[src/rtl/hdlc_tx_pkg.sv]
// Shared types and constants for the HDLC transmit channel.
// Holds the framer state encoding, the flag and abort patterns and the serial CRC-16 step.
package hdlc_tx_pkg;

  typedef enum logic [2:0] {
    ST_IDLE       = 3'd0,
    ST_FLAG_OPEN  = 3'd1,
    ST_DATA       = 3'd2,
    ST_FCS        = 3'd3,
    ST_FLAG_CLOSE = 3'd4,
    ST_ABORT      = 3'd5
  } tx_state_t;

  localparam logic [7:0]  FLAG          = 8'h7E;
  localparam logic [7:0]  ABORT         = 8'hFE;
  localparam logic [15:0] CRC_POLY      = 16'h8005;
  localparam int          STUFF_LIMIT   = 5;
  localparam int          MAX_BYTES_DEF = 126;

  // One bit of CRC-16 (x^16+x^15+x^2+1), bits fed in transmit order.
  function automatic logic [15:0] crc16_step(input logic [15:0] crc, input logic bit_in);
    logic feedback;
    feedback = crc[15] ^ bit_in;
    return {crc[14:0], 1'b0} ^ (feedback ? CRC_POLY : 16'h0000);
  endfunction

endpackage

[src/rtl/hdlc_tx_fcs.sv]
// Serial CRC-16 engine for the transmit channel.
// Cleared between frames and advanced once per unstuffed payload bit.
module hdlc_tx_fcs
  import hdlc_tx_pkg::*;
(
  input  logic        clk,
  input  logic        rst,
  input  logic        clear,
  input  logic        enable,
  input  logic        bit_in,
  output logic [15:0] crc
);

  logic [15:0] crc_q;
  logic [15:0] crc_d;

  // Next CRC value: clear wins over a shift.
  always_comb begin
    crc_d = crc_q;
    if (clear) begin
      crc_d = 16'h0000;
    end else if (enable) begin
      crc_d = crc16_step(crc_q, bit_in);
    end else begin
      crc_d = crc_q;
    end
  end

  // CRC state register.
  always_ff @(posedge clk) begin
    if (rst) begin
      crc_q <= 16'h0000;
    end else begin
      crc_q <= crc_d;
    end
  end

  assign crc = crc_q;

endmodule

[src/rtl/hdlc_tx_framer.sv]
// HDLC transmit framer: flags, LSB-first payload, optional FCS-16, zero insertion,
// idle-ones and abort sequences, with a one-byte prefetch from the Tx buffer.
module hdlc_tx_framer
  import hdlc_tx_pkg::*;
#(
  parameter int MAX_BYTES = MAX_BYTES_DEF,
  parameter bit FCS_EN    = 1'b1
) (
  input  logic       Clk,
  input  logic       Rst,
  input  logic       Tx_Enable,
  input  logic       Tx_AbortFrame,
  input  logic [7:0] Tx_FrameSize,
  input  logic [7:0] Tx_Data,
  output logic       Tx_RdBuff,
  output logic       Tx,
  output logic       Tx_ValidFrame,
  output logic       Tx_Done,
  output logic       Tx_AbortedTrans
);

  localparam logic [7:0] MAX_B   = 8'(MAX_BYTES);
  localparam logic [2:0] STUFF_N = 3'(STUFF_LIMIT);

  tx_state_t   state_q,      state_d;
  logic [3:0]  bit_q,        bit_d;
  logic [2:0]  ones_q,       ones_d;
  logic [7:0]  byte_cnt_q,   byte_cnt_d;
  logic [7:0]  rd_cnt_q,     rd_cnt_d;
  logic [7:0]  size_q,       size_d;
  logic [7:0]  hold_q,       hold_d;
  logic [7:0]  shift_q,      shift_d;
  logic        tx_q,         tx_d;
  logic        valid_q,      valid_d;
  logic        rd_q,         rd_d;
  logic        last_q,       last_d;
  logic        done_q,       done_d;
  logic        aborted_q,    aborted_d;
  logic        abort_prev_q, abort_prev_d;
  logic        abort_pend_q, abort_pend_d;

  logic        abort_rise_s;
  logic        in_frame_s;
  logic        stuff_s;
  logic        crc_clr_s;
  logic        crc_en_s;
  logic        crc_bit_s;
  logic [15:0] crc_s;

  assign abort_rise_s = Tx_AbortFrame & ~abort_prev_q;
  assign in_frame_s   = (state_q == ST_FLAG_OPEN) || (state_q == ST_DATA) || (state_q == ST_FCS);
  assign stuff_s      = (ones_q == STUFF_N);

  hdlc_tx_fcs u_fcs (
    .clk    (Clk),
    .rst    (Rst),
    .clear  (crc_clr_s),
    .enable (crc_en_s),
    .bit_in (crc_bit_s),
    .crc    (crc_s)
  );

  // Next-state, next-bit and strobe logic for the framer.
  always_comb begin
    state_d      = state_q;
    bit_d        = bit_q;
    ones_d       = ones_q;
    byte_cnt_d   = byte_cnt_q;
    rd_cnt_d     = rd_cnt_q;
    size_d       = size_q;
    shift_d      = shift_q;
    hold_d       = rd_q ? Tx_Data : hold_q;
    tx_d         = 1'b1;
    valid_d      = 1'b0;
    rd_d         = 1'b0;
    last_d       = 1'b0;
    done_d       = last_q;
    aborted_d    = 1'b0;
    abort_prev_d = Tx_AbortFrame;
    abort_pend_d = 1'b0;
    crc_clr_s    = 1'b0;
    crc_en_s     = 1'b0;
    crc_bit_s    = 1'b0;

    if (abort_pend_q) begin
      // Accepted abort: freeze the line for one cycle while entering ABORT.
      state_d   = ST_ABORT;
      bit_d     = 4'd0;
      aborted_d = 1'b1;
      tx_d      = tx_q;
      valid_d   = 1'b1;
    end else begin
      abort_pend_d = abort_rise_s & in_frame_s;
      case (state_q)
        ST_IDLE: begin
          crc_clr_s  = 1'b1;
          ones_d     = 3'd0;
          bit_d      = 4'd0;
          byte_cnt_d = 8'd0;
          rd_cnt_d   = 8'd0;
          if (Tx_Enable && (Tx_FrameSize != 8'd0) && !abort_rise_s) begin
            state_d = ST_FLAG_OPEN;
            size_d  = (Tx_FrameSize > MAX_B) ? MAX_B : Tx_FrameSize;
          end else begin
            state_d = ST_IDLE;
          end
        end

        ST_FLAG_OPEN: begin
          tx_d    = FLAG[bit_q[2:0]];
          valid_d = 1'b1;
          ones_d  = 3'd0;
          bit_d   = bit_q + 4'd1;
          if (bit_q == 4'd0) begin
            rd_d     = 1'b1;
            rd_cnt_d = rd_cnt_q + 8'd1;
          end else if (bit_q == 4'd7) begin
            state_d = ST_DATA;
            bit_d   = 4'd0;
            shift_d = hold_q;
            if (rd_cnt_q < size_q) begin
              rd_d     = 1'b1;
              rd_cnt_d = rd_cnt_q + 8'd1;
            end else begin
              rd_d = 1'b0;
            end
          end else begin
            rd_d = 1'b0;
          end
        end

        ST_DATA: begin
          valid_d = 1'b1;
          if (stuff_s) begin
            tx_d   = 1'b0;
            ones_d = 3'd0;
          end else begin
            tx_d      = shift_q[bit_q[2:0]];
            crc_en_s  = 1'b1;
            crc_bit_s = tx_d;
            ones_d    = tx_d ? (ones_q + 3'd1) : 3'd0;
            bit_d     = bit_q + 4'd1;
            if (bit_q == 4'd7) begin
              bit_d      = 4'd0;
              byte_cnt_d = byte_cnt_q + 8'd1;
              if ((byte_cnt_q + 8'd1) == size_q) begin
                state_d = FCS_EN ? ST_FCS : ST_FLAG_CLOSE;
              end else begin
                // Byte boundary: next byte comes from the hold register, refill it.
                shift_d = hold_q;
                if (rd_cnt_q < size_q) begin
                  rd_d     = 1'b1;
                  rd_cnt_d = rd_cnt_q + 8'd1;
                end else begin
                  rd_d = 1'b0;
                end
              end
            end else begin
              byte_cnt_d = byte_cnt_q;
            end
          end
        end

        ST_FCS: begin
          valid_d = 1'b1;
          if (stuff_s) begin
            tx_d   = 1'b0;
            ones_d = 3'd0;
          end else begin
            tx_d   = crc_s[bit_q];
            ones_d = tx_d ? (ones_q + 3'd1) : 3'd0;
            bit_d  = bit_q + 4'd1;
            if (bit_q == 4'd15) begin
              state_d = ST_FLAG_CLOSE;
              bit_d   = 4'd0;
            end else begin
              state_d = ST_FCS;
            end
          end
        end

        ST_FLAG_CLOSE: begin
          valid_d = 1'b1;
          ones_d  = 3'd0;
          if (stuff_s) begin
            // Five ones ended the payload/FCS: the stuffed zero still precedes the flag.
            tx_d = 1'b0;
          end else begin
            tx_d  = FLAG[bit_q[2:0]];
            bit_d = bit_q + 4'd1;
            if (bit_q == 4'd7) begin
              state_d = ST_IDLE;
              bit_d   = 4'd0;
              last_d  = 1'b1;
            end else begin
              state_d = ST_FLAG_CLOSE;
            end
          end
        end

        ST_ABORT: begin
          bit_d = bit_q + 4'd1;
          if (bit_q == 4'd0) begin
            tx_d    = tx_q;
            valid_d = 1'b1;
          end else begin
            tx_d    = ABORT[3'(bit_q - 4'd1)];
            valid_d = 1'b0;
          end
          if (bit_q == 4'd8) begin
            state_d = ST_IDLE;
            bit_d   = 4'd0;
          end else begin
            state_d = ST_ABORT;
          end
        end

        default: begin
          state_d = ST_IDLE;
          bit_d   = 4'd0;
        end
      endcase
    end
  end

  // Framer state and registered outputs.
  always_ff @(posedge Clk) begin
    if (Rst) begin
      state_q      <= ST_IDLE;
      bit_q        <= 4'd0;
      ones_q       <= 3'd0;
      byte_cnt_q   <= 8'd0;
      rd_cnt_q     <= 8'd0;
      size_q       <= 8'd0;
      hold_q       <= 8'd0;
      shift_q      <= 8'd0;
      tx_q         <= 1'b1;
      valid_q      <= 1'b0;
      rd_q         <= 1'b0;
      last_q       <= 1'b0;
      done_q       <= 1'b0;
      aborted_q    <= 1'b0;
      abort_prev_q <= 1'b0;
      abort_pend_q <= 1'b0;
    end else begin
      state_q      <= state_d;
      bit_q        <= bit_d;
      ones_q       <= ones_d;
      byte_cnt_q   <= byte_cnt_d;
      rd_cnt_q     <= rd_cnt_d;
      size_q       <= size_d;
      hold_q       <= hold_d;
      shift_q      <= shift_d;
      tx_q         <= tx_d;
      valid_q      <= valid_d;
      rd_q         <= rd_d;
      last_q       <= last_d;
      done_q       <= done_d;
      aborted_q    <= aborted_d;
      abort_prev_q <= abort_prev_d;
      abort_pend_q <= abort_pend_d;
    end
  end

  assign Tx              = tx_q;
  assign Tx_ValidFrame   = valid_q;
  assign Tx_RdBuff       = rd_q;
  assign Tx_Done         = done_q;
  assign Tx_AbortedTrans = aborted_q;

endmodule
[config.mk]
export PLATFORM = asap7
export DESIGN_NAME = hdlc_tx_framer
export DESIGN_NICKNAME = d
export VERILOG_FILES = /design/src/rtl/hdlc_tx_pkg.sv /design/src/rtl/hdlc_tx_fcs.sv /design/src/rtl/hdlc_tx_framer.sv
export SDC_FILE = /design/constraint.sdc
export NUM_CORES = 1
export LEC_CHECK = 0
export BUFFER_PORTS_ARGS = -buffer_cell BUFx2_ASAP7_75t_R
export CAP_MARGIN = 30
export CORE_UTILIZATION = 55
export CORNER = BC
export DETAILED_ROUTE_END_ITERATION = 10
export HOLD_SLACK_MARGIN = 2.0
export PLACE_DENSITY = 0.75
export SLEW_MARGIN = 10
export SYNTH_ARGS = -nofsm -noshare
export SYNTH_HDL_FRONTEND = slang
export SYNTH_HIERARCHICAL = 1
export SYNTH_MINIMUM_KEEP_SIZE = 0
export SYNTH_SLANG_ARGS = --single-unit
[constraint.sdc]
# times in ps, capacitances in fF
create_clock -name Clk -period 310 [get_ports Clk]
set_input_delay 15.5 -clock Clk [delete_from_list [all_inputs] [get_ports Clk]]
set_output_delay 15.5 -clock Clk [all_outputs]
set_load 0.5 [all_outputs]
# == Word level (Yosys, flattened, before mapping) ==
# Memories as Yosys holds them, arrays and structs flattened. A register that Yosys moved wholly into a read port is not among the register bits.
# Index checks and enable logic that the tools add are counted.
# Widths: inputs -> output; s select.
# op_classes
n_bitwise,7
n_eq_ne,28
addsub,5
magnitude_cmp,5
n_mux,75
n_reduce_logical,27
# ops
operator,n
$mux 8,14
$mux 3,17
$pmux 8 s2,2
$mux 1,26
$mux 4,6
$pmux 8 s3,1
$reduce_and 7->1,3
$pmux 3 s6,1
$add 8x1->8 const B,2
$mux 16,1
$pmux 4 s4,1
$xor 16x16->16,1
$ne 2x2->1 const B,7
$ne 3x3->1 const B,4
$eq 3x3->1 const B,3
$ne 3x2->1 const B,3
$pmux 3 s3,1
$eq 4x4->1 const B,2
$eq 8x8->1,1
$gt 8x7->1 const B,1
$lt 3x4->1 const B,2
$lt 8x8->1,1
$reduce_bool 8->1,1
$reduce_or 4->1,2
29 further kinds,44
# word_totals
reg_bits,74
rom_bits,16
word_cells,167
n_memories,2
in_bits,20
out_inout_bits,5
# mem_list
name,words,width,read_ports,rd_clocked_by_memory_dff,write_ports,line_no,rtl
(name not given),8,1,1,0,0,hdlc_tx_framer.sv:207,tx_d = ABORT[3'(bit_q - 4'd1)];
(name not given),8,1,1,1,0,hdlc_tx_framer.sv:189,tx_d = FLAG[bit_q[2:0]];

# == Longest topological paths before layout ==
# Gate-level depths: netlist of the first run.
# depth
ltp_word,8
mapped_depth,10
depth_no_buf,8

# == Cells and area by module ==
# Netlist of the first run, hierarchy kept.
# by_module_without_submodules
module,cells_each,area_per_inst_um2,instances,seq_area_each_um2
hdlc_tx_framer,470,55.608,1,16.913
hdlc_tx_fcs,76,9.958,1,4.666

# == Worst setup path before layout of the first run ==
# Ideal clock, no wire load.
# synth_path
kind,reg-to-reg
from,reg byte_cnt_q[2]
to,reg shift_q[7]
setup_slack_ps,53.5
t_arrival_ps,246.3
n_path_buf,3
path_stages_with_launch,11
period_less_slack_ps,256.5
setup_ps,10.1
t_required_ps,299.9
path_cell_list,DFFHQNx1 BUFx6f OR5x1 BUFx6f OR2x2 AO32x1 OA211x2 OA21x2 BUFx6f OR3x1 OA211x2
# synth_between
elab_chain_cells,4
# synth_rtl
element,line_no,rtl
start: declaration,hdlc_tx_framer.sv:28,"logic [7:0] byte_cnt_q, byte_cnt_d;"
start signal: assignment,hdlc_tx_framer.sv:249,byte_cnt_q <= byte_cnt_d;
$add 8x1->8,hdlc_tx_framer.sv:146,if ((byte_cnt_q + 8'd1) == size_q) begin
$eq 8x8->1,hdlc_tx_framer.sv:146,
$ne 2x2->1 (no source line),--,
$reduce_and 7->1 (no source line),--,
end signal: assignment,hdlc_tx_framer.sv:253,shift_q <= shift_d;
end: declaration,hdlc_tx_framer.sv:32,"logic [7:0] shift_q, shift_d;"
# No other way between the ends.
# A chain may end at the register's enable or synchronous reset.

# == Worst setup path after layout of the first run ==
# layout_path
from,reg byte_cnt_q[3]
to,reg rd_cnt_q[5]
# layout_between
elab_chain_cells,4
# layout_rtl
element,line_no,rtl
$add 8x1->8,hdlc_tx_framer.sv:146,
$eq 8x8->1,hdlc_tx_framer.sv:146,
$ne 2x2->1 (no source line),--,
$reduce_and 6->1 (no source line),--,
end signal: assignment,hdlc_tx_framer.sv:250,rd_cnt_q <= rd_cnt_d;
end: declaration,hdlc_tx_framer.sv:29,"logic [7:0] rd_cnt_q, rd_cnt_d;"
# No other way between the ends.

==> results.cfg, run 1 <==
[final_layout]
synthToLayoutAreaGrowth_pct = 8.76
multiInputGateArea_sq_um = 37.7
insertedDiodeCount = 0
drive_gt1_frac = 0.360
fin_nets = 601
seq_area_sq_um = 21.6
fill_cells = 634
utilization = 0.608

[drt]
vias = 4871
drt-vias-per-instance = 7.31
wl_m2_microns = 470
drt-pass1-iter-count = 4
drt_iter0_markers = 131
totalWireLength_microns = 1190
wl_m3_microns = 601
drc = 0
dr_wl_m4_microns = 98
post_drt_wl_per_cell_microns = 1.79
drt.antenna.violating_nets = 0

[worst_setup_path]
rrSetupSlack_ps = 29
startpoint_type = flop
crit_fanout = 9
reg2reg_depth = 8
crit_start = byte_cnt_q[3]
cp_slowest_stage_delay_ps = 58
crit_chain = OR5x1, OR2x2, AO32x1, OA211x2, AOI21x1, BUFx3, NAND3x1, AOI221x1
timing.rr.end = rd_cnt_q[5]
crit_path_end_kind = flop
cpMaxStageDelayCell = OR5x1
worstPathRequired_ps = 345
worstSetupPathType = reg -> reg
cp_num_buf_inv = 1
cp.arrival_ps = 316
critPathTopFamily = compound AO/OA/AOI/OAI gates
r2r_start = byte_cnt_q[3]
crit_end = rd_cnt_q[5]
path_depth = 8

[sta]
final_max_slew_viol_count = 0
finalSetupViolations = 0
tightest_slew_ps = 85.9
rsz0062_at_grt = no
setup_tns_ps = 0
worst_slack_ps = 28.7
hold_viol = 0
fmax_mhz = 3560
min_period_over_period = 0.907
max-slew-margin-rel = 0.732
min_period_ps = 281
fin_skew_ps = 2.99

[pwr]
p_leak_nw = 47.5
ir_worst_vdd_v = 0.00922
powerDensity_nw_per_um2 = 19300

[synthesis]
ys_seq_elements = 74
postSynthCellCount = 546
yosys.area.top_type = DFFHQNx1
synth_nets = 566
synthFlopType = DFFHQNx1
synth_top_area_frac = 0.329
yosys-top-cells-area = DFFHQNx1 (33%), OA211x2 (9.3%), NAND2x1 (6.7%)
synth.cell_area_sq_um = 65.6
ys_types = 37
synth-async-reset-ratio = 0
seq_area_frac_synth = 0.329
avgSynthCellArea_sq_um = 0.120
yosysWarnings = 33

[worst_hold_path]
hold_class = in -> reg

[global_routing]
grt-ovfl-total = 0
grt_pass1_vias = 4451
grt_first_pass_wirelength_microns = 1970
grt_use_total = 0.0890
grt_max_degree = 34

[floorplan]
ios = 25
rows = 40
die_w_microns = 12.9
core-area_sq_um = 117
start_util = 0.559
die_y_microns = 12.9
dieArea_sq_um = 167

[place]
dp_slack_ps = 30.2
portBuffers = 24
dp_hpwl_microns = 846
gp_congestion = 0.569

[run]
cap_violations = 0

[clocking]
clk_pin_slew_ps = 19
root_buffer = BUFx4
cts_tree = done
cts_setup_buffers = 0
clock_latency_ps = 48
cts-htree-levels = 3
numCtsBuffers = 9
cts_num_sinks = 74
clockBufferDepth = 2

[outcome]
status = finished, final reports clean
[layer usage]
metal / GRT usage / part of all wire / up-vias
M2: 0.204 / 0.39 / 2603
M5: 0.0201 / 0.016 / 0
M1: - / - / 1973
M3: 0.181 / 0.51 / 262
M6: 0 / 0 / 0
M7: 0 / 0 / -
M4: 0.0281 / 0.082 / 33
[sequential cells by signal, summed over array words and instances, names as in the netlist, named ones only]
register         count
u_fcs/crc           16
byte_cnt_q           8
hold_q               8
rd_cnt_q             8
shift_q              8
size_q               7
bit_q                4
ones_q               3
state_q              3
Tx                   1
Tx_AbortedTrans      1
Tx_Done              1
Tx_RdBuff            1
Tx_ValidFrame        1
abort_pend_q         1
abort_prev_q         1
done_d               1
[layout by cell type (no fill, tap or decap), types with 2 or more instances in the layout]
cell       n
AND3x1    24
OA22x2     2
OAI21x1    5
AO21x1    26
NOR3x1     2
XNOR2x2   11
INVx1     76
AND5x1     7
INVx3      2
OA211x2   52
BUFx2     42
NAND2x1   50
AOI211x1   9
AO32x1     3
DFFHQNx1  74
OA21x2    35
AOI21x1    7
OR4x1      9
NOR2x1    22
NOR2x2     2
OR5x1      4
NAND3x1    3
AND4x1    16
BUFx4      9
AO22x1     3
AND2x2    20
BUFx3     19
INVx5      3
OR3x1     28
AOI221x1   2
OR2x2      9
AO221x1    2
[report_power, final]
part | switching, mW | internal [mW] | leakage [nW]
clock network | 0.140 | 0.106 | 1.30
registers | 0.0343 | 0.423 | 12.1
logic | 0.366 | 0.304 | 34.1
total | 0.541 | 0.833 | 47.5
[cell families (layout without fill, tap and decap cells)]
| logic type | after synthesis | count (layout) | synth area share |
|---|---|---|---|
| xor gates and xnor gates | 14 | 14 | 0.0347 |
| buffers and inverters | 112 | 152 | 0.0952 |
| and+or+nand+nor | 197 | 197 | 0.281 |
| DFF | 74 | 74 | 0.329 |
| AOI/OAI and AO/OA | 149 | 149 | 0.260 |
[worst register-to-register path, stage by stage, from the launching register on]
cell and delay [ps]:
DFFHQNx1 50, OR5x1 58, OR2x2 26, AO32x1 21, OA211x2 29, AOI21x1 35, BUFx3 28, NAND3x1 9
AOI221x1 12
[metrics by stage]
stage	power, mW	instances	instance area (sq um)	hold WS [ps]
2_1_floorplan	1.07	546	65.6	17.7
3_3_place_gp	1.12	633	68.4	32.4
3_5_place_dp	1.13	633	68.4	33.1
4_1_cts	1.37	662	71.0	2.25
5_1_grt	1.42	666	71.3	2.95
6_report	1.37	666	71.3	4.97
[timing repair]
item / in CTS / in global routing
hold buffers: 13 / 4
endpoints found under the hold margin: 15 / 4
resized for setup: 0 / 0
[how the worst min path moves through the flow]
stage | startpoint | endpoint | slack, ps | cells after the start
2_1_floorplan | Tx_AbortFrame | abort_prev_q | 18 | 1
3_3_place_gp | Tx_AbortFrame | abort_prev_q | 32 | 2
3_5_place_dp | done_d | Tx_Done | 33 | 1
4_1_cts | Tx_Data[3] | hold_q[3] | 2 | 3
5_1_grt | Tx_FrameSize[2] | size_q[2] | 3 | 3
6_report | Tx_FrameSize[2] | size_q[2] | 5 | 3
[layout make-up]
type | count | share of cell area
clock inverter | 5 | 0.00634
sequential | 74 | 0.303
timing repair buffer | 60 | 0.0652
inverter | 76 | 0.0466
tap | 80 | 0.0327
multi-input combinational | 360 | 0.529
clock buffer | 11 | 0.0172
[synthesized netlist by cell type (all sizes together) (9+ instances only)]
cell type  number
OR3            29
OR2             9
NOR2           24
OR4             9
AND3           24
AO21           26
INV            76
BUF            36
OA21           35
NAND2          50
XNOR2          12
AOI211          9
OA211          52
AND4           16
DFFHQN         74
AND2           20
(Power assumes the default switching activity.)
==> run 2: changes to the inputs <==
MAX_ROUTING_LAYER = M5   (was unset)
==> run 2 against run 1 <==
Effect of this change:
- hold slack got worse by 0.16 ps
- via count decreased by 1.6%
- fmax increased by 1.2%
- non-clock buffer count unchanged
- wire length decreased by 1.0%
- worst setup slack improved by 3.3 ps
- clock power about the same
- combinational power about the same
- final area about the same
==> results.cfg, run 2 (synthesized netlist as in run 1, its figures left out) <==
[final_layout]
largest_reg_flops = 16
mostFrequentLayoutCells = INVx1 (76), DFFHQNx1 (74), OA211x2 (52), NAND2x1 (50), BUFx2 (42)
drive_gt1_frac = 0.360
final_cell_area_sq_um = 71.3
insertedDiodeCount = 0
synthToLayoutAreaGrowth_pct = 8.81
fin_nets = 601
layout_commonest_cell = INVx1
fill_cells = 654

[clocking]
cts_setup_buffers = 0
clk_pin_slew_ps = 18
cts-hold-fix-buffers = 13
root_buffer = BUFx4
cts-htree-levels = 3
numCtsBuffers = 9
clock_latency_ps = 48
clockBufferDepth = 2
cts_num_sinks = 74
cts_resized = 0
cts_tree = done

[worst_hold_path]
hold_class = in -> reg
hp-start = Tx_FrameSize[2]

[place]
gp_congestion = 0.633
portBuffers = 24
dp_slack_ps = 31.1
dpl_cell_area_sq_um = 68.4
dp_hpwl_microns = 845

[drt]
post_drt_wl_per_cell_microns = 1.77
drt_iter0_markers = 161
drc = 0
wl_m2_microns = 484
totalWireLength_microns = 1180
drt.antenna.violating_nets = 0
drt-pass1-iter-count = 6
vias = 4793
wl_m3_microns = 584
dr_wl_m4_microns = 79
drt-vias-per-instance = 7.20

[worst_setup_path]
worstSetupPathType = reg -> reg
cp.arrival_ps = 313
startpoint_type = flop
r2r_start = byte_cnt_q[3]
worstPathRequired_ps = 345
crit_path_end_kind = flop
crit_start = byte_cnt_q[3]
crit_fanout = 9

[sta]
max-slew-margin-rel = 0.730
fin_skew_ps = 3.23
min_period_ps = 278
setup_tns_ps = 0
hold_viol = 0
worst_slack_ps = 32.1
min_period_over_period = 0.897
tightest_slew_ps = 86.4
rsz0062_at_grt = no
finalSetupViolations = 0
fmax_mhz = 3600
final_max_slew_viol_count = 0

[outcome]
status = finished, final reports clean

[global_routing]
grt_first_pass_wirelength_microns = 1970
grt_pass1_vias = 4465
grt-ovfl-total = 0
grt_use_total = 0.117
grt_max_degree = 34

[floorplan]
ios = 25
die_w_microns = 12.9
dieArea_sq_um = 167
rows = 40
start_util = 0.559
core-area_sq_um = 117
die_y_microns = 12.9

[run]
cap_violations = 0

[pwr]
p_leak_nw = 47.5
ir_worst_vdd_v = 0.00796
powerDensity_nw_per_um2 = 19300
[run 2: cell types whose count changed in the layout (fill, tap and decap cells not counted), sizes merged]
cell  before  now
INV       81   79
BUF       71   73
[run 2: layout make-up]
cell class | count | area [sq um] | area share
multi-input combinational | 360 | 37.7 | 0.529
tap | 80 | 2.33 | 0.0327
inverter | 76 | 3.32 | 0.0466
clock inverter | 3 | 0.248 | 0.00347
sequential | 74 | 21.6 | 0.302
timing repair buffer | 60 | 4.65 | 0.0652
clock buffer | 13 | 1.46 | 0.0204
[run 2: power by group]
| part | total [mW] | internal (mW) | switching [mW] |
|---|---|---|---|
| combinational | 0.669 | 0.304 | 0.365 |
| sequential | 0.458 | 0.423 | 0.0343 |
| clock | 0.248 | 0.116 | 0.132 |
| total | 1.37 | 0.844 | 0.531 |
[run 2: per-layer routing]
layer / part of all wire / track usage / vias to the layer above
M1: - / - / 1974
M2: 0.41 / 0.210 / 2585
M3: 0.50 / 0.177 / 207
M4: 0.067 / 0.0202 / 27
M5: 0.024 / 0.0303 / 0
M6: 0 / - / 0
M7: 0 / - / -
[run 2: worst max-delay path: stages (launching register included)]
cell and delay, ps:
DFFHQNx1 49, OR5x1 57, OR2x2 25, AO32x1 21
OA211x2 29, AOI21x1 34, BUFx3 26, NAND3x1 8
AOI221x1 11
[run 2: per-stage QoR]
step / instances / hold slack [ps] / util / power, mW
floorplan: 546 / 17.7 / - / 1.07
global placement: 633 / 32.4 / 0.583 / 1.12
detailed placement: 633 / 33.2 / 0.583 / 1.13
CTS: 662 / 2.24 / 0.606 / 1.37
global route: 666 / 2.40 / 0.609 / 1.42
finish: 666 / 4.82 / 0.609 / 1.37
[run 2: worst paths after layout]
check	endpoint	slack (ps)	cells after the start
setup / recovery	rd_cnt_q[5]	32	8
hold / removal	size_q[2]	5	3
hold reg to reg	Tx_Done	33	1
setup reg to reg	rd_cnt_q[5]	32	8
==> run 3: changes to the inputs <==
CORE_UTILIZATION = 62   (was 55)
PLACE_DENSITY = 0.82   (was 0.75)
==> run 3 against run 2 <==
Effect of this change:
- register-to-register slack got worse by 3 ps
- sequential share of layout area decreased by 0.080 points
- clock skew rose by 2.0 ps
- final cell count down 0.90%
- sequential power about the same
- critical path depth did not move
- critical path type unchanged
- critical endpoint unchanged
- highest routed layer unchanged
==> results.cfg, run 3 (synthesized netlist as in run 1, its figures left out) <==
[sta]
worst_slack_ps = 28.9
hold_viol = 0
min_period_ps = 281
max-slew-margin-rel = 0.732
holdWs_ps = 5.79
rsz0062_at_grt = no
fin_skew_ps = 5.22
final_max_slew_viol_count = 0
fmax_mhz = 3560
setup_tns_ps = 0
tightest_slew_ps = 85.7
min_period_over_period = 0.907
finalSetupViolations = 0

[pwr]
p_leak_nw = 47.8
p_total_mw = 1.42
ir_worst_vdd_v = 0.00695
powerDensity_nw_per_um2 = 19800

[global_routing]
grtUsagem3 = 0.210
grtUsagem2 = 0.214
grtUsagem4 = 0.0290
top_usage_layer = M2
grt_use_total = 0.129
grt_max_degree = 34
grt_first_pass_wirelength_microns = 1980
grt-ovfl-total = 0
grt_pass1_vias = 4571

[final_layout]
final_cells = 660
utilization = 0.702
final_cell_area_sq_um = 71.5
largest_reg_flops = 16
insertedDiodeCount = 0
synthToLayoutAreaGrowth_pct = 9.10
fin_nets = 601
fill_cells = 550
mostFrequentLayoutCells = INVx1 (76), DFFHQNx1 (74), BUFx2 (54), OA211x2 (52), NAND2x1 (50)
drive_gt1_frac = 0.360
layout_commonest_cell = INVx1

[place]
dp.cells = 623
gp_congestion = 0.624
portBuffers = 24
dp_hpwl_microns = 835
dp_slack_ps = 28.2
dpl_cell_area_sq_um = 67.9

[drt]
drt-vias-per-instance = 7.32
drt-pass1-iter-count = 4
drt.antenna.violating_nets = 0
post_drt_wl_per_cell_microns = 1.79
vias = 4831
drt_iter0_markers = 142
drc = 0
totalWireLength_microns = 1180

[worst_hold_path]
hold_class = in -> reg

[floorplan]
die_w_microns = 12.3
die_y_microns = 12.3
start_util = 0.643
ios = 25
rows = 37
dieArea_sq_um = 151
core-area_sq_um = 102

[worst_setup_path]
crit_chain = OR5x1, OR2x2, AO32x1, OA211x2, AOI21x1, BUFx3, NAND3x1, AOI221x1
cp.arrival_ps = 319
crit_path_end_kind = flop
worstSetupPathType = reg -> reg
crit_fanout = 10
worstPathRequired_ps = 347
startpoint_type = flop
cpMaxStageDelayCell = OR5x1
cp_slowest_stage_delay_ps = 57

[clocking]
numCtsBuffers = 9
clockBufferDepth = 2
cts-htree-levels = 3
cts_num_sinks = 74
clock_latency_ps = 50
clk_pin_slew_ps = 28
root_buffer = BUFx2
cts_setup_buffers = 0
cts_tree = done

[outcome]
status = finished, final reports clean

[run]
cap_violations = 0
run 3: metal layers:
metal,up-vias,wire [microns]
M1,1973,-
M6,0,0
M4,35,101
M3,241,610
M5,0,27
M2,2582,445
M7,-,0
run 3: cell type report:
cell class	instances	area (sq um)	area share
tap	74	2.16	0.0302
sequential	74	21.6	0.302
inverter	76	3.32	0.0465
clock inverter	3	0.277	0.00387
multi-input combinational	360	37.7	0.528
clock buffer	13	1.79	0.0251
timing repair buffer	60	4.65	0.0650
run 3: final timing paths:
kind	from	endpoint	cells after the start	slack, ps
min	Tx_FrameSize[5]	size_q[5]	3	6
min reg2reg	done_d	Tx_Done	1	34
max	byte_cnt_q[3]	rd_cnt_q[5]	8	29
max reg2reg	byte_cnt_q[3]	rd_cnt_q[5]	8	29
run 3: critical path, delay by kind of cell (launching register included):
family,cells,cell delay [ps]
buffers and inverters,1,26
DFF,1,52
and+or+nand+nor,3,90
AOI/OAI and AO/OA,4,99
run 3: what timing repair did:
item                                   4_1_cts  5_1_grt
hold buffers                                17        4
setup endpoints to repair                    0        0
gates resized for setup                      0        0
endpoints found under the hold margin       21        4
run 3: power breakdown:
group	total, mW	switching, mW	internal (mW)
clock	0.294	0.139	0.155
combinational	0.665	0.363	0.302
sequential	0.459	0.0368	0.422
